Note: the PDK is modified. The flow below ran on ASAP7 with modified .lib files, in which the cells' delays, pin capacitances and power were randomly rescaled. The results are therefore not those of the original ASAP7. The other PDK files (.lef, .gds, wire RC) are unchanged.

==> config.mk <==
export PLATFORM = asap7
export DESIGN_NAME = cu_fsm_mc
export DESIGN_NICKNAME = d
export VERILOG_FILES = /design/src/rtl/cu_fsm_mc.sv
export SDC_FILE = /design/constraint.sdc
export NUM_CORES = 1
export LEC_CHECK = 0
export BC_NLDM_LIB_FILES = /design/modified/asap7sc7p5t_AO_RVT_FF_nldm_211120.lib /design/modified/asap7sc7p5t_INVBUF_RVT_FF_nldm_220122.lib /design/modified/asap7sc7p5t_OA_RVT_FF_nldm_211120.lib /design/modified/asap7sc7p5t_SIMPLE_RVT_FF_nldm_211120.lib /design/modified/asap7sc7p5t_SEQ_RVT_FF_nldm_220123.lib
export BUFFER_PORTS_ARGS = -buffer_cell BUFx2_ASAP7_75t_R
export CORE_ASPECT_RATIO = 1.1
export CORE_MARGIN = 1
export CORE_UTILIZATION = 43
export CORNER = BC
export CTS_BUF_LIST = BUFx4_ASAP7_75t_R BUFx8_ASAP7_75t_R BUFx16f_ASAP7_75t_R
export DETAILED_ROUTE_END_ITERATION = 10
export PLACE_DENSITY_LB_ADDON = 0.15
export SYNTH_ARGS = -nofsm -noshare
export SYNTH_HDL_FRONTEND = slang
export SYNTH_SLANG_ARGS = --single-unit
==> constraint.sdc <==
# times in ps, capacitances in fF
create_clock -name CLK -period 180 [get_ports CLK]
set_input_delay 18 -clock CLK [delete_from_list [all_inputs] [get_ports CLK]]
set_output_delay 18 -clock CLK [all_outputs]
set_load 0.5 [all_outputs]
==> src/rtl/cu_fsm_mc.sv <==
// ---------------------------------------------------------------------------
// cu_fsm_mc - multicycle control-unit state machine for the RISC-V core.
//
// Sequences INIT -> FETCH -> EXEC [-> WB] [-> INTR] -> FETCH around the
// combinational decoder. FETCH and WB each last MEM_LAT cycles. Interrupts
// are latched into a sticky pending register and taken only at an
// instruction boundary. The lowest pending index wins.
//
// Optional feature macro: CU_IRQ_EDGE_EN
//   defined   - a pending bit sets only on a rising edge of its IRQ line
//   undefined - level capture; no IRQ delay register is instantiated
//
// Parameters
//   MEM_LAT  memory read latency for fetch / load data, 1..15
//   NUM_IRQ  number of interrupt request lines, 1..8
//   IDW      width of IRQ_ID
//
// Ports
//   CLK, RST_N           clock, asynchronous active-low reset
//   CU_OPCODE, FUNC3     instruction fields used by the EXEC strobes
//   IRQ, MIE             level interrupt requests, global enable
//   RESET_OUT            resets the PC and downstream registers
//   PC_WRITE, REG_WRITE  PC load, register-file write
//   MEM_RDEN1            instruction-port read enable
//   MEM_RDEN2, MEM_WE2   data-port read / write enables
//   CSR_WE, MRET_EXEC    CSR write enable, MRET pulse
//   INT_TAKEN            interrupt entry (one cycle)
//   IRQ_ACK, IRQ_ID      one-hot acknowledge and index of serviced source
//   ILLEGAL              unknown-opcode pulse in EXEC
// ---------------------------------------------------------------------------
module cu_fsm_mc #(
   parameter int MEM_LAT = 1,
   parameter int NUM_IRQ = 1,
   parameter int IDW     = $clog2(NUM_IRQ > 1 ? NUM_IRQ : 2)
) (
   input  logic               CLK,
   input  logic               RST_N,
   input  logic [6:0]         CU_OPCODE,
   input  logic [2:0]         FUNC3,
   input  logic [NUM_IRQ-1:0] IRQ,
   input  logic               MIE,
   output logic               RESET_OUT,
   output logic               PC_WRITE,
   output logic               REG_WRITE,
   output logic               MEM_RDEN1,
   output logic               MEM_RDEN2,
   output logic               MEM_WE2,
   output logic               CSR_WE,
   output logic               MRET_EXEC,
   output logic               INT_TAKEN,
   output logic [NUM_IRQ-1:0] IRQ_ACK,
   output logic [IDW-1:0]     IRQ_ID,
   output logic               ILLEGAL
);

   localparam logic [6:0] OPC_LOAD   = 7'b0000011;
   localparam logic [6:0] OPC_STORE  = 7'b0100011;
   localparam logic [6:0] OPC_BRANCH = 7'b1100011;
   localparam logic [6:0] OPC_LUI    = 7'b0110111;
   localparam logic [6:0] OPC_AUIPC  = 7'b0010111;
   localparam logic [6:0] OPC_JAL    = 7'b1101111;
   localparam logic [6:0] OPC_JALR   = 7'b1100111;
   localparam logic [6:0] OPC_OP_IMM = 7'b0010011;
   localparam logic [6:0] OPC_OP     = 7'b0110011;
   localparam logic [6:0] OPC_SYSTEM = 7'b1110011;

   // terminal count of the shared fetch / writeback wait counter
   localparam logic [3:0] CNT_LAST = 4'(MEM_LAT - 1);

   typedef enum logic [2:0] {
      ST_INIT,
      ST_FETCH,
      ST_EXEC,
      ST_WB,
      ST_INTR
   } state_t;

   state_t             state, state_nxt;
   logic [3:0]         cnt, cnt_nxt;
   logic [NUM_IRQ-1:0] pend, pend_set;
   logic [IDW-1:0]     win_id;
   logic               cnt_last, irq_go;

   assign cnt_last = (cnt == CNT_LAST);
   assign irq_go   = MIE && (|pend);

   // ---------------- interrupt capture ----------------
`ifdef CU_IRQ_EDGE_EN
   logic [NUM_IRQ-1:0] irq_q;

   always_ff @(posedge CLK or negedge RST_N) begin
      if (!RST_N) irq_q <= '0;
      else        irq_q <= IRQ;
   end

   assign pend_set = IRQ & ~irq_q;
`else
   assign pend_set = IRQ;
`endif

   // set wins over the acknowledge, so a still-asserted source re-pends
   always_ff @(posedge CLK or negedge RST_N) begin
      if (!RST_N) pend <= '0;
      else        pend <= (pend & ~IRQ_ACK) | pend_set;
   end

   // lowest pending index wins: scan downwards so the last hit is the lowest
   always_comb begin
      win_id = '0;
      for (int i = NUM_IRQ - 1; i >= 0; i--)
         if (pend[i]) win_id = IDW'(i);
   end

   // ---------------- state register ----------------
   always_ff @(posedge CLK or negedge RST_N) begin
      if (!RST_N) begin
         state <= ST_INIT;
         cnt   <= '0;
      end else begin
         state <= state_nxt;
         cnt   <= cnt_nxt;
      end
   end

   // ---------------- next state ----------------
   // the counter returns to 0 on every state exit and whenever it is not
   // actively counting a fetch or writeback
   always_comb begin
      state_nxt = state;
      cnt_nxt   = '0;
      case (state)
         ST_INIT:  state_nxt = ST_FETCH;
         ST_FETCH: begin
            if (cnt_last) state_nxt = ST_EXEC;
            else          cnt_nxt   = cnt + 4'd1;
         end
         ST_EXEC: begin
            if (CU_OPCODE == OPC_LOAD) state_nxt = ST_WB;
            else                       state_nxt = irq_go ? ST_INTR : ST_FETCH;
         end
         ST_WB: begin
            if (cnt_last) state_nxt = irq_go ? ST_INTR : ST_FETCH;
            else          cnt_nxt   = cnt + 4'd1;
         end
         ST_INTR:  state_nxt = ST_FETCH;
         default:  state_nxt = ST_INIT;
      endcase
   end

   // ---------------- outputs ----------------
   always_comb begin
      RESET_OUT = 1'b0;
      PC_WRITE  = 1'b0;
      REG_WRITE = 1'b0;
      MEM_RDEN1 = 1'b0;
      MEM_RDEN2 = 1'b0;
      MEM_WE2   = 1'b0;
      CSR_WE    = 1'b0;
      MRET_EXEC = 1'b0;
      INT_TAKEN = 1'b0;
      IRQ_ACK   = '0;
      IRQ_ID    = '0;
      ILLEGAL   = 1'b0;
      case (state)
         ST_INIT:  RESET_OUT = 1'b1;
         ST_FETCH: MEM_RDEN1 = 1'b1;
         ST_EXEC: begin
            case (CU_OPCODE)
               OPC_LOAD:   MEM_RDEN2 = 1'b1;
               OPC_STORE: begin
                  MEM_WE2  = 1'b1;
                  PC_WRITE = 1'b1;
               end
               OPC_BRANCH: PC_WRITE = 1'b1;
               OPC_LUI, OPC_AUIPC, OPC_JAL, OPC_JALR, OPC_OP_IMM, OPC_OP: begin
                  REG_WRITE = 1'b1;
                  PC_WRITE  = 1'b1;
               end
               OPC_SYSTEM: begin
                  PC_WRITE = 1'b1;
                  case (FUNC3)
                     3'd0:    MRET_EXEC = 1'b1;
                     3'd4:    ;
                     default: begin
                        CSR_WE    = 1'b1;
                        REG_WRITE = 1'b1;
                     end
                  endcase
               end
               default: begin
                  ILLEGAL  = 1'b1;
                  PC_WRITE = 1'b1;
               end
            endcase
         end
         ST_WB: begin
            MEM_RDEN2 = 1'b1;
            REG_WRITE = cnt_last;
            PC_WRITE  = cnt_last;
         end
         ST_INTR: begin
            INT_TAKEN = 1'b1;
            PC_WRITE  = 1'b1;
            IRQ_ACK   = NUM_IRQ'(1) << win_id;
            IRQ_ID    = win_id;
         end
         default: ;
      endcase
   end

endmodule
==> asap7_excerpts/config.mk <==
# From asap7/config.mk (excerpt)
# A value set with ?= is a default, which the design's own settings replace.
export DONT_USE_CELLS          = *x1p*_ASAP7* *xp*_ASAP7*
export DONT_USE_CELLS          += SDF* ICG*
export MIN_ROUTING_LAYER       ?= M2
export MIN_CLK_ROUTING_LAYER   ?= M4
export MAX_ROUTING_LAYER       ?= M7
==> asap7_excerpts/tech.lef <==
# From asap7/lef/asap7_tech_1x_201209.lef (excerpt)
LAYER M1
  TYPE ROUTING ;
  DIRECTION VERTICAL ;
  PITCH 0.036 ;
  WIDTH 0.018 ;
END M1
LAYER M2
  TYPE ROUTING ;
  DIRECTION HORIZONTAL ;
  WIDTH 0.018 ;
  PITCH 0.045 0.036 ;
END M2
LAYER M3
  TYPE ROUTING ;
  DIRECTION VERTICAL ;
  PITCH 0.036 ;
  WIDTH 0.018 ;
END M3
LAYER M4
  TYPE ROUTING ;
  DIRECTION HORIZONTAL ;
  PITCH 0.048 ;
  WIDTH 0.024 ;
END M4
LAYER M5
  TYPE ROUTING ;
  DIRECTION VERTICAL ;
  PITCH 0.048 ;
  WIDTH 0.024 ;
END M5
LAYER M6
  TYPE ROUTING ;
  DIRECTION HORIZONTAL ;
  PITCH 0.064 ;
  WIDTH 0.032 ;
END M6
LAYER M7
  TYPE ROUTING ;
  DIRECTION VERTICAL ;
  PITCH 0.064 ;
  WIDTH 0.032 ;
  TYPE ROUTING ;
  DIRECTION VERTICAL ;
END M7
# From asap7/lef/asap7sc7p5t_28_R_1x_220121a.lef (excerpt)
SITE asap7sc7p5t
  CLASS CORE ;
  SIZE 0.054 BY 0.270 ;
END asap7sc7p5t
==> asap7_excerpts/setRC.tcl <==
# From asap7/setRC.tcl (excerpt)
# kohm/um and fF/um, for estimates until the routed wires are extracted.
set_layer_rc -layer M2 -resistance 4.62311E-02 -capacitance 1.84542E-01
set_layer_rc -layer M3 -resistance 3.63251E-02 -capacitance 1.53955E-01
set_layer_rc -layer M4 -resistance 2.03083E-02 -capacitance 1.89434E-01
set_layer_rc -layer M5 -resistance 1.93005E-02 -capacitance 1.71593E-01
set_layer_rc -layer M6 -resistance 1.18619E-02 -capacitance 1.76146E-01
set_layer_rc -layer M7 -resistance 1.25311E-02 -capacitance 1.47030E-01
set_wire_rc -signal -resistance 3.23151E-02 -capacitance 1.73323E-01
set_wire_rc -clock -resistance 5.13971E-02 -capacitance 1.44549E-01
==> asap7_excerpts/modified/cells.lib <==
/* modified .lib: these are not the original PDK's values */
/* Excerpt of the modified library that the flow read. It holds, for a selection of cell families,
   the type with the most total area after synthesis of run 1. It also covers part of the worst
   setup path after layout of run 1. Some of that path's arcs have their delay table, with only the
   index points near the path's slews and loads. Where several tables fit an arc's edges, the
   slowest sets its delay; tables that set no delay on this path are left out. Further tables are
   examples, with their first few index points only. All files have the units and conditions of the
   first. Everything else is left out. */
/* /design/modified/asap7sc7p5t_AO_RVT_FF_nldm_211120.lib (modified) */
library (asap7sc7p5t_AO_RVT_FF_nldm_211120) {
  delay_model : table_lookup;
  capacitive_load_unit (1,ff);
  leakage_power_unit : "1pW";
  time_unit : "1ps";
  voltage_unit : "1V";
  nom_voltage : 0.77;
  lu_table_template (delay_template_7x7_x1) {
    variable_1 : input_net_transition;
    variable_2 : total_output_net_capacitance;
  }
  cell (AO21x1_ASAP7_75t_R) {
    area : 0.08748;
    leakage_power () {
      value : 41.8277;
    }
    pin (Y) {
      direction : output;
      function : "(A1 * A2) + (B)";
      max_capacitance : 46.08;
      timing () {
        related_pin : "B";
        timing_sense : positive_unate;
        timing_type : combinational;
        when : "(!A1 * A2)";
        cell_rise (delay_template_7x7_x1) {
          index_1 ("5, 10");
          index_2 ("0.72, 1.44");
          values ( \
            "14.2733, 17.2192", \
            "16.3279, 19.235" \
          );
        }
      }
    }
    pin (A1) {
      direction : input;
      capacitance : 0.675809;
      rise_capacitance : 0.675809;
      fall_capacitance : 0.666641;
    }
    pin (A2) {
      direction : input;
      capacitance : 0.691249;
      rise_capacitance : 0.691249;
      fall_capacitance : 0.691061;
    }
    pin (B) {
      direction : input;
      capacitance : 0.691565;
      rise_capacitance : 0.683232;
      fall_capacitance : 0.691565;
    }
  }
}
/* /design/modified/asap7sc7p5t_INVBUF_RVT_FF_nldm_220122.lib (modified) */
library (asap7sc7p5t_INVBUF_RVT_FF_nldm_211120) {
  lu_table_template (delay_template_7x7_x1) {
    variable_1 : input_net_transition;
    variable_2 : total_output_net_capacitance;
  }
  power_lut_template (power_template_7x7_x1) {
    variable_1 : input_transition_time;
    variable_2 : total_output_net_capacitance;
  }
  cell (BUFx3_ASAP7_75t_R) {
    area : 0.08748;
    leakage_power () {
      value : 112.2;
    }
    pin (Y) {
      direction : output;
      function : "A";
      max_capacitance : 92.16;
      timing () {
        related_pin : "A";
        timing_sense : positive_unate;
        timing_type : combinational;
        cell_rise (delay_template_7x7_x1) {
          index_1 ("10, 20");
          index_2 ("1.44, 2.88");
          values ( \
            "15.6221, 17.5853", \
            "18.8323, 20.8191" \
          );
        }
      }
    }
    pin (A) {
      direction : input;
      capacitance : 0.54094;
      rise_capacitance : 0.540825;
      fall_capacitance : 0.54094;
    }
  }
  cell (INVx1_ASAP7_75t_R) {
    area : 0.04374;
    leakage_power () {
      value : 13.6988;
    }
    pin (Y) {
      direction : output;
      function : "!A";
      max_capacitance : 46.08;
      internal_power () {
        related_pin : "A";
        rise_power (power_template_7x7_x1) {
          index_1 ("5, 10, 20");
          index_2 ("0.72, 1.44");
          values ( \
            "0.142064, 0.146313", \
            "0.136783, 0.13934", \
            "0.138628, 0.139627" \
          );
        }
      }
    }
    pin (A) {
      direction : input;
      capacitance : 0.512787;
      rise_capacitance : 0.512759;
      fall_capacitance : 0.512787;
    }
  }
  cell (INVx2_ASAP7_75t_R) {
    area : 0.05832;
    pin (Y) {
      direction : output;
      function : "!A";
      max_capacitance : 92.16;
      timing () {
        related_pin : "A";
        timing_sense : negative_unate;
        timing_type : combinational;
        cell_rise (delay_template_7x7_x1) {
          index_1 ("20, 40, 80");
          index_2 ("1.44, 2.88");
          values ( \
            "9.82815, 13.4029", \
            "13.0638, 17.7918", \
            "17.5436, 23.9954" \
          );
        }
      }
    }
    pin (A) {
      direction : input;
      capacitance : 0.990337;
      rise_capacitance : 0.989618;
      fall_capacitance : 0.990337;
    }
  }
}
/* /design/modified/asap7sc7p5t_OA_RVT_FF_nldm_211120.lib (modified) */
library (asap7sc7p5t_OA_RVT_FF_nldm_211120) {
  lu_table_template (delay_template_7x7_x1) {
    variable_1 : input_net_transition;
    variable_2 : total_output_net_capacitance;
  }
  cell (OA211x2_ASAP7_75t_R) {
    area : 0.11664;
    leakage_power () {
      value : 65.922;
    }
    pin (Y) {
      direction : output;
      function : "(A1 * B * C) + (A2 * B * C)";
      max_capacitance : 92.16;
      timing () {
        related_pin : "A1";
        timing_sense : positive_unate;
        timing_type : combinational;
        cell_rise (delay_template_7x7_x1) {
          index_1 ("5, 10, 20");
          index_2 ("1.44, 2.88");
          values ( \
            "26.7154, 30.696", \
            "28.6746, 32.5231", \
            "32.4467, 36.3887" \
          );
        }
      }
    }
    pin (A1) {
      direction : input;
      capacitance : 0.416698;
      rise_capacitance : 0.413212;
      fall_capacitance : 0.416698;
    }
    pin (A2) {
      direction : input;
      capacitance : 0.439223;
      rise_capacitance : 0.438952;
      fall_capacitance : 0.439223;
    }
    pin (B) {
      direction : input;
      capacitance : 0.336503;
      rise_capacitance : 0.336503;
      fall_capacitance : 0.331324;
    }
    pin (C) {
      direction : input;
      capacitance : 0.344391;
      rise_capacitance : 0.344391;
      fall_capacitance : 0.338139;
    }
  }
}
/* /design/modified/asap7sc7p5t_SIMPLE_RVT_FF_nldm_211120.lib (modified) */
library (asap7sc7p5t_SIMPLE_RVT_FF_nldm_250407) {
  lu_table_template (delay_template_7x7) {
    variable_1 : input_net_transition;
    variable_2 : total_output_net_capacitance;
  }
  power_lut_template (power_template_7x7) {
    variable_1 : input_transition_time;
    variable_2 : total_output_net_capacitance;
  }
  cell (AND3x1_ASAP7_75t_R) {
    area : 0.08748;
    cell_leakage_power : 44.4928;
    leakage_power () {
      value : 44.4928;
    }
    pin (Y) {
      direction : output;
      function : "(A * B * C)";
      max_capacitance : 46.08;
      internal_power () {
        related_pin : "C";
        rise_power (power_template_7x7) {
          index_1 ("5, 10");
          index_2 ("0.72, 1.44");
          values ( \
            "0.293321, 0.301287", \
            "0.284672, 0.292552" \
          );
        }
      }
    }
    pin (A) {
      direction : input;
      capacitance : 0.653322;
      rise_capacitance : 0.652422;
      fall_capacitance : 0.653322;
    }
    pin (B) {
      direction : input;
      capacitance : 0.612447;
      rise_capacitance : 0.612447;
      fall_capacitance : 0.601276;
    }
    pin (C) {
      direction : input;
      capacitance : 0.645417;
      rise_capacitance : 0.645417;
      fall_capacitance : 0.633478;
    }
  }
  cell (AND3x4_ASAP7_75t_R) {
    area : 0.20412;
    pin (Y) {
      direction : output;
      function : "(A * B * C)";
      max_capacitance : 184.32;
      timing () {
        related_pin : "C";
        timing_sense : positive_unate;
        timing_type : combinational;
        cell_rise (delay_template_7x7) {
          index_1 ("5, 10, 20, 40");
          index_2 ("2.88, 5.76, 11.52");
          values ( \
            "23.2891, 26.5966, 32.0822", \
            "24.2568, 27.5651, 33.0495", \
            "25.8442, 29.1489, 34.6308", \
            "28.1049, 31.4765, 37.0383" \
          );
        }
      }
    }
    pin (A) {
      direction : input;
      capacitance : 1.08526;
      rise_capacitance : 1.08323;
      fall_capacitance : 1.08526;
    }
    pin (B) {
      direction : input;
      capacitance : 1.04071;
      rise_capacitance : 1.04071;
      fall_capacitance : 1.00843;
    }
    pin (C) {
      direction : input;
      capacitance : 1.07619;
      rise_capacitance : 1.07619;
      fall_capacitance : 1.0428;
    }
  }
  cell (NAND2x1_ASAP7_75t_R) {
    area : 0.08748;
    cell_leakage_power : 44.5439;
    leakage_power () {
      value : 44.5439;
    }
    pin (Y) {
      direction : output;
      function : "(!A) + (!B)";
      max_capacitance : 46.08;
      timing () {
        related_pin : "A";
        timing_sense : negative_unate;
        timing_type : combinational;
        cell_rise (delay_template_7x7) {
          index_1 ("5, 10");
          index_2 ("0.72, 1.44, 2.88");
          values ( \
            "11.7875, 14.8309, 20.7469", \
            "14.2788, 17.3405, 23.2967" \
          );
        }
      }
    }
    pin (A) {
      direction : input;
      capacitance : 0.938713;
      rise_capacitance : 0.938713;
      fall_capacitance : 0.90942;
    }
    pin (B) {
      direction : input;
      capacitance : 0.940078;
      rise_capacitance : 0.938678;
      fall_capacitance : 0.940078;
    }
  }
  cell (NOR2x1_ASAP7_75t_R) {
    area : 0.08748;
    cell_leakage_power : 29.3587;
    leakage_power () {
      value : 29.3587;
    }
    pin (Y) {
      direction : output;
      function : "(!A * !B)";
      max_capacitance : 46.08;
      timing () {
        related_pin : "A";
        timing_sense : negative_unate;
        timing_type : combinational;
        cell_rise (delay_template_7x7) {
          index_1 ("5, 10");
          index_2 ("0.72, 1.44, 2.88");
          values ( \
            "8.30596, 10.6185, 15.1415", \
            "9.79789, 12.1842, 16.7298" \
          );
        }
      }
    }
    pin (A) {
      direction : input;
      capacitance : 1.12212;
      rise_capacitance : 1.08433;
      fall_capacitance : 1.12212;
    }
    pin (B) {
      direction : input;
      capacitance : 1.13732;
      rise_capacitance : 1.13732;
      fall_capacitance : 1.1353;
    }
  }
  cell (OR4x1_ASAP7_75t_R) {
    area : 0.10206;
    cell_leakage_power : 62.144;
    leakage_power () {
      value : 62.144;
    }
    pin (Y) {
      direction : output;
      function : "(A) + (B) + (C) + (D)";
      max_capacitance : 46.08;
      timing () {
        related_pin : "A";
        timing_sense : positive_unate;
        timing_type : combinational;
        cell_rise (delay_template_7x7) {
          index_1 ("5, 10, 20");
          index_2 ("0.72, 1.44");
          values ( \
            "8.05528, 9.71848", \
            "9.20624, 10.8714", \
            "10.7928, 12.4912" \
          );
        }
      }
    }
    pin (A) {
      direction : input;
      capacitance : 0.7489;
      rise_capacitance : 0.7489;
      fall_capacitance : 0.747133;
    }
    pin (B) {
      direction : input;
      capacitance : 0.699555;
      rise_capacitance : 0.686444;
      fall_capacitance : 0.699555;
    }
    pin (C) {
      direction : input;
      capacitance : 0.698061;
      rise_capacitance : 0.683619;
      fall_capacitance : 0.698061;
    }
    pin (D) {
      direction : input;
      capacitance : 0.718705;
      rise_capacitance : 0.703004;
      fall_capacitance : 0.718705;
    }
  }
  cell (TIEHIx1_ASAP7_75t_R) {
    area : 0.04374;
    cell_leakage_power : 0.717822;
    leakage_power () {
      value : 0.717822;
    }
    pin (H) {
      direction : output;
      function : "1";
    }
  }
  cell (XOR2x2_ASAP7_75t_R) {
    area : 0.16038;
    cell_leakage_power : 132.485;
    leakage_power () {
      value : 132.485;
    }
    pin (Y) {
      direction : output;
      function : "(A * !B) + (!A * B)";
      max_capacitance : 92.16;
      timing () {
        related_pin : "A";
        timing_sense : non_unate;
        timing_type : combinational;
        cell_rise (delay_template_7x7) {
          index_1 ("5, 10");
          index_2 ("1.44, 2.88, 5.76");
          values ( \
            "25.1139, 27.9245, 32.7092", \
            "26.7091, 29.5243, 34.3079" \
          );
        }
      }
    }
    pin (A) {
      direction : input;
      capacitance : 1.12528;
      rise_capacitance : 1.03815;
      fall_capacitance : 1.12528;
    }
    pin (B) {
      direction : input;
      capacitance : 1.22237;
      rise_capacitance : 1.22237;
      fall_capacitance : 1.21498;
    }
  }
}
/* /design/modified/asap7sc7p5t_SEQ_RVT_FF_nldm_220123.lib (modified) */
library (asap7sc7p5t_SEQ_RVT_FF_nldm_220123) {
  lu_table_template (delay_template_7x7) {
    variable_1 : input_net_transition;
    variable_2 : total_output_net_capacitance;
  }
  power_lut_template (passive_power_template_7x1) {
    variable_1 : input_transition_time;
  }
  cell (DFFASRHQNx1_ASAP7_75t_R) {
    area : 0.37908;
    leakage_power () {
      value : 81.9885;
    }
    pin (QN) {
      direction : output;
      function : "IQN";
      max_capacitance : 46.08;
      timing () {
        related_pin : "CLK";
        timing_sense : non_unate;
        timing_type : rising_edge;
        cell_fall (delay_template_7x7) {
          index_1 ("5, 10, 20, 40");
          index_2 ("0.72, 1.44, 2.88, 5.76");
          values ( \
            "37.9833, 42.0583, 48.6269, 58.6455", \
            "39.5768, 43.657, 50.2263, 60.2419", \
            "42.4911, 46.5649, 53.1431, 63.1592", \
            "46.8072, 50.8775, 57.4462, 67.4704" \
          );
        }
      }
    }
    pin (CLK) {
      direction : input;
      capacitance : 0.523278;
      rise_capacitance : 0.523278;
      fall_capacitance : 0.523076;
      internal_power () {
        when : "(!D * !RESETN * !SETN * !QN)";
        rise_power (passive_power_template_7x1) {
          index_1 ("5, 10");
          values ( \
            "0.277635, 0.273618" \
          );
        }
      }
    }
    pin (D) {
      direction : input;
      capacitance : 0.648366;
      rise_capacitance : 0.648366;
      fall_capacitance : 0.645331;
    }
    pin (RESETN) {
      direction : input;
      capacitance : 0.835025;
      rise_capacitance : 0.835025;
      fall_capacitance : 0.832315;
    }
    pin (SETN) {
      direction : input;
      capacitance : 1.21104;
      rise_capacitance : 1.20859;
      fall_capacitance : 1.21104;
    }
    ff (IQN,IQNN) {
      clear : "!SETN";
      clocked_on : "CLK";
      next_state : "!D";
      preset : "!RESETN";
    }
  }
}
(results with the modified .lib)
Use of the excerpt's cells after synthesis of run 1
{"cell_type": "DFFASRHQNx1", "count": 8, "total_area_um2": 3.033}
{"cell_type": "AND3x1", "count": 10, "total_area_um2": 0.875}
{"cell_type": "INVx1", "count": 11, "total_area_um2": 0.481}
{"cell_type": "OR4x1", "count": 4, "total_area_um2": 0.408}
{"cell_type": "NOR2x1", "count": 4, "total_area_um2": 0.350}
{"cell_type": "XOR2x2", "count": 2, "total_area_um2": 0.321}
{"cell_type": "AO21x1", "count": 3, "total_area_um2": 0.262}
{"cell_type": "OA211x2", "count": 2, "total_area_um2": 0.233}
{"cell_type": "AND3x4", "count": 1, "total_area_um2": 0.204}
{"cell_type": "BUFx3", "count": 2, "total_area_um2": 0.175}
{"cell_type": "NAND2x1", "count": 2, "total_area_um2": 0.175}
{"cell_type": "INVx2", "count": 1, "total_area_um2": 0.058}
{"cell_type": "TIEHIx1", "count": 1, "total_area_um2": 0.044}
{"cell_type": "other types (16)", "count": 27, "total_area_um2": 2.974}
{"cell_type": "all cells", "count": 78, "total_area_um2": 9.594}

Cell delays on the worst setup path of the routed design of run 1
With extracted wires. A load is pins plus wire; the timer also models wire resistance, so a delay can differ from the table's value at that load.
{"block": "layout_path_start", "kind": "flip-flop to output port", "launch_clk_at_ps": 40.9}
{"cell_type": "DFFASRHQNx1", "arc": "CLK->QN", "edges": "rise->fall", "wire_delay_in_ps": 0.0, "input_transition_ps": 11.6, "output_load_fF": 1.61, "arc_delay_ps": 44.9}
{"cell_type": "INVx2", "arc": "A->Y", "edges": "fall->rise", "wire_delay_in_ps": 0.1, "input_transition_ps": 21.0, "output_load_fF": 2.75, "arc_delay_ps": 13.1}
{"cell_type": "AND5x2", "arc": "B->Y", "edges": "rise->rise", "wire_delay_in_ps": 0.4, "input_transition_ps": 16.2, "output_load_fF": 3.24, "arc_delay_ps": 34.2}
{"cell_type": "AND3x4", "arc": "C->Y", "edges": "rise->rise", "wire_delay_in_ps": 0.2, "input_transition_ps": 19.7, "output_load_fF": 1.38, "arc_delay_ps": 24.1}
{"cell_type": "AO21x1", "arc": "B->Y", "edges": "rise->rise", "wire_delay_in_ps": 0.1, "input_transition_ps": 9.3, "output_load_fF": 0.67, "arc_delay_ps": 15.8}
{"cell_type": "BUFx3", "arc": "A->Y", "edges": "rise->rise", "wire_delay_in_ps": 0.1, "input_transition_ps": 10.3, "output_load_fF": 0.63, "arc_delay_ps": 14.6}
{"block": "layout_capture", "arrival_ps": 188.6, "required_ps": 162.0, "setup_slack_ps": -26.6}

(results with the modified .lib)
==> results of run 1 <==
critical path, cell delays in order (launching register included):
cell         delay, ps
DFFASRHQNx1         45
INVx2               13
AND5x2              34
AND3x4              24
AO21x1              16
BUFx3               15
power by group through the flow:
stage / Clock (uW) / Sequential [uW] / Combinational (uW)
global route: 63.7 / 67.8 / 226
floorplan: 0 / 64.3 / 127
finish: 60.9 / 67.1 / 216
CTS: 60.8 / 67.0 / 212
global placement: 0 / 67.8 / 178
detailed placement: 0 / 67.9 / 179
layout make-up:
cell class | instances | area (um^2) | share of cell area [%]
clock buffers | 3 | 0.306 | 2.19
tie cells | 9 | 0.394 | 2.81
well taps | 36 | 1.05 | 7.50
repair buffers | 40 | 3.21 | 22.9
multi-input cells | 51 | 5.47 | 39.1
inverters | 12 | 0.539 | 3.85
flip-flops and latches | 8 | 3.03 | 21.7
registers in the layout (all words and copies together), names as in the netlist:
register  count
pend          1
cnt           4
state         3
cells in the final DEF, fill, tap and decap left out, types with 2 or more instances in the layout:
cell type    Yosys  routed
NOR2x1           4       4
AO21x1           3       3
OR3x1            4       4
OA211x2          2       2
XOR2x2           2       2
AND2x2           4       4
NAND2x1          2       2
BUFx3            2      20
BUFx4            0       3
BUFx2            2      20
OA21x2           2       2
OR4x1            4       4
AND3x1          10      10
INVx1           11      11
TIEHIx1          1       8
OAI21x1          2       2
DFFASRHQNx1      8       8
AND4x2           3       3
stage by stage:
stage / instances / power, uW
finish: 159 / 344
global route: 159 / 357
floorplan: 85 / 192
detailed placement: 146 / 247
global placement: 146 / 246
CTS: 158 / 339
per-layer routing:
layer / GRT usage, % / part of all wire (%) / routed length (um)
M2: 9.81 / 30 / 63
M3: 14.7 / 55 / 118
M4: 2.53 / 8.9 / 19
M5: 3.08 / 5.2 / 11
M6: 0 / 0 / 0
M7: 0 / 0 / 0
cell usage after synthesis (all sizes together):
cell type	count	area (um^2)
AND2	5	0.496
AND5	1	0.292
AND4	3	0.350
INV	12	0.539
DFFASRHQN	8	3.03
AO32	1	0.117
TIELO	1	0.0437
NOR2	4	0.350
NOR3	1	0.160
XOR2	2	0.321
AND3	12	1.18
AO21	3	0.262
TIEHI	1	0.0437
OA21	2	0.204
BUF	5	0.467
OAI21	2	0.233
OA211	2	0.233
AOI22	1	0.146
OR3	5	0.452
OR2	1	0.0875
OR4	4	0.408
NAND2	2	0.175
kinds of logic (layout without fill, tap and decap cells):
family,count (synthesis),in the layout,synth area share (%)
AND/OR/NAND/NOR,38,38,41.2
buffers and inverters,17,55,10.5
AO/OA/AOI/OAI,11,11,12.5
flip-flops,8,8,31.6
other,2,9,0.912
XOR/XNOR,2,2,3.34
timing repair:
item,in CTS,in global routing
endpoints found under the hold margin,9,0
setup buffers,6,1
pin swaps,1,2
resized for setup,7,0
hold buffers,3,0
endpoints found under the setup margin,10,10
worst paths after layout:
check,end,slack [ps],cells past startpoint
max,MEM_RDEN2,-27,5
min,cnt[0],4,3
max reg2reg,state[0],5,6
min reg2reg,pend,46,1
max in group asynchronous,state[0],166,3
min in group CLK,pend,5,4
==> results.cfg, run 1 <==
[drt]
vias_per_cell = 5.38
first_iter_violations = 13
wl_per_cell_um = 1.34
drt_first_pass_iters = 2
drtAntennaViolNets = 0
drc_errors = 0
vias = 855
wirelength_um = 213

[sta]
setup-tns-final_ps = -161
max_freq_ghz = 4.84
min_period_ps = 207
hold_ws_ps = 3.62
slew_viol_final = 0
skew_ps = 0.924
setup_viol = 10
hold_violations = 0
maxSlewHeadroom_pct = 86.7
period_share_pct = 115
rsz0062_at_grt = yes
tightestPinTransition_ps = 42.5
postLayoutSetupSlackWorst_ps = -26.6

[critical_path]
crit_fanout = 4
critPathCaptureType = primary output
required_ps = 162
reg2reg_from = state[1]
critPathKind = reg -> out
startpoint_type = flip-flop
crit_start = state[1]
arrival_ps = 189

[layout]
area_growth_pct = 45.9
nets = 139
n_fill_cell = 146
postLayoutCellArea_um2 = 14.0
drive_gt1_share_pct = 51.2
insertedDiodeCount = 0
finish.utilization_pct = 65.0

[floorplan]
start_util_pct = 44.6
die_h_um = 6.95
io_pins = 26
core_um2 = 21.5
num_rows = 18
die_area_um2 = 45.2
fp.dieW_um = 6.50

[cts]
clock-sinks = 8
cts_buffers = 3
clk_pin_slew_ps = 12
clockBufferDepth = 2
htree_num_levels = 1
clk_latency_ps = 41
tritoncts = built
clockRootBuffer = BUFx4

[global_routing]
overflow = 0
grt_start_max_net_pins = 9
grt_pass1_vias = 886
grt_pass1_wl_um = 363
groute.usage.overall_pct = 6.25

[power]
leakage_uw = 0.00598
peakVddDrop_mv = 7.54
internal_power_uw = 222
clkPwrFrac_pct = 17.7
pwr-share-seq_pct = 19.5
p_sw_share_pct = 35.4
p_switching_uw = 122
power_density_nw_per_um2 = 24600
pwr-share-comb_pct = 62.8

[flow_run]
drv_cap = 0

[placement]
dp_slack_ps = 11.0
io_buffers = 24
dp_hpwl_um = 179
finalWeightedCongestion = 0.515
dpl_cell_area_um2 = 12.8

[synth]
ys_ff_latch = 8
syn-cell-area_um2 = 9.59
yosysUniqueCellTypes = 29
avgSynthCellArea_um2 = 0.123
synth_cells = 78
ys_warn_count = 1
yosysSeqAreaShare_pct = 31.6

[status]
status = complete, but fails checks
violations = setup timing

[hold_path]
worstHoldPathType = in -> async
Power figures use the tool's default switching activity.
==> inputs of run 2 (changes only) <==
REMOVE_ABC_BUFFERS = 1   (was default)
(results with the modified .lib)
==> results.cfg, run 2 (synthesis gave the netlist of run 1 again) <==
[layout]
insertedDiodeCount = 0
n_fill_cell = 121
drive_gt1_share_pct = 58.3
area_growth_pct = 65.5
multi_input_area_um2 = 5.89
regArea_um2 = 3.03
top_register = cnt
top_regs = cnt: 4 flops, state: 3 flops, pend: 1 flops
fin_cells = 168
final_cell_mix = BUFx3 (23), BUFx2 (17), INVx1 (9), BUFx6f (9)
layout_commonest_cell = BUFx3
largest_register_ff_count = 4
nets = 148

[sta]
min_period_ps = 205
tightestPinTransition_ps = 33.1
hold_violations = 0
maxSlewHeadroom_pct = 89.6
slew_viol_final = 0
setup_viol = 11
max_freq_ghz = 4.89
period_share_pct = 114
skew_ps = 0.934
postLayoutSetupSlackWorst_ps = -24.5
rsz0062_at_grt = yes

[placement]
io_buffers = 24
finalWeightedCongestion = 0.478
numPlacedInstances = 146
dp_hpwl_um = 163

[hold_path]
worstHoldPathType = in -> async

[floorplan]
core_um2 = 21.5
fp.dieW_um = 6.50
io_pins = 26
num_rows = 18
die_h_um = 6.95
die_area_um2 = 45.2
start_util_pct = 44.6

[critical_path]
crit_fanout = 4
r2r_setup_slack_ps = 0.8
arrival_ps = 187
critPathMaxStageDelay_ps = 45
critPathKind = reg -> out
slowest_stage = DFFASRHQNx1
r2r_cells = 7
r2r-end = state[1]
critPathCaptureType = primary output
startpoint_type = flip-flop
reg2reg_from = state[0]
path_cells = INVx2 > AND5x2 > AND3x4 > AO21x1 > BUFx3
required_ps = 162

[global_routing]
overflow = 0
grt_pass1_vias = 912
grt_start_max_net_pins = 9
grt_pass1_wl_um = 378
groute.usage.overall_pct = 6.56

[cts]
clock-sinks = 8
htree_num_levels = 1
clk_latency_ps = 41
clk_pin_slew_ps = 11
tritoncts = built
cts_buffers = 3
clockRootBuffer = BUFx4
clockBufferDepth = 2

[drt]
drtAntennaViolNets = 0
wl_m2_um = 72
m4_wirelength_um = 23
drc_errors = 0
wl_m3_um = 130
first_iter_violations = 7
drt_first_pass_iters = 2
wl_per_cell_um = 1.40
vias = 927
wirelength_um = 235
vias_per_cell = 5.52

[power]
peakVddDrop_mv = 11.7
leakage_uw = 0.00773
p_total_uw = 438
power_density_nw_per_um2 = 27600

[status]
status = complete, but fails checks
violations = setup timing

[flow_run]
drv_cap = 0
## run 2: cell types whose count changed in the layout (fill, tap and decap cells not counted), sizes merged
cell,before,now
BUF,43,52
## run 2: metrics by stage
step                      worst slack (ps)  utilization, %  setup TNS [ps]  hold slack [ps]  instance area [um^2]
after global routing                 -29.9            73.8            -199             5.33                  15.9
after detailed placement              10.5            59.3               0             23.8                  12.8
final                                -24.5            73.8            -155             4.87                  15.9
after CTS                            -25.4            70.9            -137             4.08                  15.3
after floorplan                       12.0               -               0            0.420                  9.43
after global placement                11.3            59.3               0             23.9                  12.8
## run 2: how the worst max path moves through the flow
stage / from / to / slack, ps / depth (start not counted)
final: state[1] / MEM_RDEN2 / -25 / 5
after global routing: state[1] / MEM_RDEN2 / -30 / 5
after CTS: state[2] / MEM_RDEN2 / -25 / 4
after detailed placement: state[2] / MEM_RDEN2 / 11 / 4
after global placement: state[2] / MEM_RDEN2 / 11 / 4
after floorplan: state[1] / state[1] / 12 / 4
## run 2: worst max-delay path: cells and delay by family (launching register included)
kind / cells / cell delay [ps]
AOI/OAI and AO/OA: 1 / 16
and+or+nand+nor: 2 / 56
DFF: 1 / 45
buffers and inverters: 2 / 29
## run 2: repair_timing
action,in CTS,in global routing
pin swaps,10,3
setup buffers,11,5
hold buffers,3,0
gates resized for setup,30,3
setup endpoints to repair,10,13
hold endpoints to repair,9,0
## run 2: cell type report
type	instances	area share [%]
clock buffers	3	1.93
inverters	12	4.04
tie cells	9	2.48
flip-flops and latches	8	19.1
multi-input cells	51	37.1
well taps	36	6.61
repair buffers	49	28.7
## run 2: layer usage
metal | part of all wire (%) | track usage [%] | vias up
M7 | 0 | 0 | -
M6 | 0 | 0 | 0
M5 | 3.8 | 2.05 | 0
M4 | 9.8 | 3.46 | 17
M3 | 55 | 14.2 | 58
M2 | 31 | 12.1 | 488
M1 | - | - | 364
## run 2: report_power, final
part | total (uW) | internal, uW | switching, uW
clock | 59.7 | 38.0 | 21.8
sequential | 64.9 | 54.4 | 10.4
combinational | 313 | 197 | 117
total | 438 | 289 | 149
==> inputs of run 3 (changes only) <==
clock period = 224 ps   (was 180 ps; I/O delays follow)
(results with the modified .lib)
==> results.cfg, run 3 (synthesis gave the netlist of run 1 again) <==
[drt]
drtAntennaViolNets = 0
wl_per_cell_um = 1.34
first_iter_violations = 27
vias = 873
m4_wirelength_um = 20
vias_per_cell = 5.63
drt_first_pass_iters = 2
wirelength_um = 207
drc_errors = 0
wl_m2_um = 71
wl_m3_um = 108

[placement]
dp_hpwl_um = 161
dp_slack_ps = 32.0
io_buffers = 24
finalWeightedCongestion = 0.483

[sta]
maxSlewHeadroom_pct = 85.9
period_share_pct = 98.6
hold_violations = 0
rsz0062_at_grt = no
min_period_ps = 221
tightestPinTransition_ps = 45.1
postLayoutSetupSlackWorst_ps = 3.12
slew_viol_final = 0
setup-tns-final_ps = 0
max_freq_ghz = 4.53
skew_ps = 0.956
setup_viol = 0

[global_routing]
grt_pass1_vias = 821
grt_start_max_net_pins = 9
grt_pass1_wl_um = 329
overflow = 0
groute.usage.overall_pct = 5.67

[power]
peakVddDrop_mv = 6.78
power_density_nw_per_um2 = 19400
leakage_uw = 0.00544
p_total_uw = 263

[cts]
cts_buffers = 3
clock-sinks = 8
clockRootBuffer = BUFx4
htree_num_levels = 1
clockBufferDepth = 2
clk_latency_ps = 41
clk_pin_slew_ps = 12
tritoncts = built

[floorplan]
core_um2 = 21.5
start_util_pct = 44.6
die_h_um = 6.95
io_pins = 26
die_area_um2 = 45.2
fp.dieW_um = 6.50
num_rows = 18

[layout]
final_cell_mix = BUFx2 (27), INVx1 (11), AND3x1 (10), BUFx3 (9)
top_regs = cnt: 4 flops, state: 3 flops, pend: 1 flops
layout_commonest_cell = BUFx2
nets = 135
drive_gt1_share_pct = 49.6
insertedDiodeCount = 0
largest_register_ff_count = 4
top_register = cnt
area_growth_pct = 41.2

[critical_path]
reg2reg_from = state[1]
cp_num_buf_inv = 2
critPathKind = reg -> out
r2r-end = state[1]
critPathCaptureType = primary output
startpoint_type = flip-flop
r2r_setup_slack_ps = 51
crit_fanout = 6
r2r_cells = 5
path_cells = INVx2 > AND5x2 > AND3x4 > AO21x1 > BUFx2
critPathMaxStageDelay_ps = 45
slowest_stage = DFFASRHQNx1
cp_top_family = simple AND/OR/NAND/NOR gates
crit_start = state[1]
arrival_ps = 198
required_ps = 202

[flow_run]
drv_cap = 0

[hold_path]
worstHoldPathType = in -> async

[status]
status = completed
==> run 3: cell type report <==
type,instances,area [um^2]
multi-input cells,51,5.47
inverters,12,0.539
repair buffers,36,2.76
clock buffers,3,0.306
flip-flops and latches,8,3.03
fillers,149,7.98
well taps,36,1.05
tie cells,9,0.394
==> run 3: where the power goes <==
group,internal [uW],switching [uW],leakage (uW),total [uW]
sequential,43.7,9.79,0.000370,53.5
clock,30.5,18.2,0.000196,48.7
combinational,92.2,68.9,0.00487,161
==> run 3: worst max-delay path by stage <==
stage	to	depth (start not counted)
4_1_cts	MEM_RDEN2	4
2_1_floorplan	MEM_RDEN2	4
6_report	MEM_RDEN2	5
5_1_grt	MEM_RDEN2	5
3_3_place_gp	MEM_RDEN2	5
3_5_place_dp	MEM_RDEN2	5
==> run 3: metrics by stage <==
step / util (%) / instances / instance area, um^2 / hold WS [ps]
after CTS: 60.5 / 149 / 13.0 / 8.55
final: 62.9 / 155 / 13.5 / 8.97
after floorplan: - / 80 / 9.43 / 4.82
after detailed placement: 56.8 / 140 / 12.2 / 28.2
after global placement: 56.8 / 140 / 12.2 / 28.2
after global routing: 62.9 / 155 / 13.5 / 9.99
==> run 3: tightest hold or removal path: cells and delay by family <==
| kind | cells | cell delay [ps] |
|---|---|---|
| buf+inv | 3 | 50 |
==> run 3: layer usage <==
| layer | up-vias | part of all wire (%) | global-route usage [%] |
|---|---|---|---|
| M3 | 58 | 52 | 11.5 |
| M2 | 459 | 34 | 11.9 |
| M1 | 339 | - | - |
| M5 | 0 | 2.9 | 1.40 |
| M4 | 17 | 9.7 | 2.81 |
| M6 | 0 | 0 | 0 |
| M7 | - | 0 | 0 |
==> run 3: what timing repair did <==
action                                  in CTS  in global routing
pin swaps                                    0                  1
endpoints found under the setup margin       4                  2
hold buffers                                 3                  0
gates resized for setup                      0                  0
setup buffers                                3                  6
endpoints found under the hold margin        9                  0
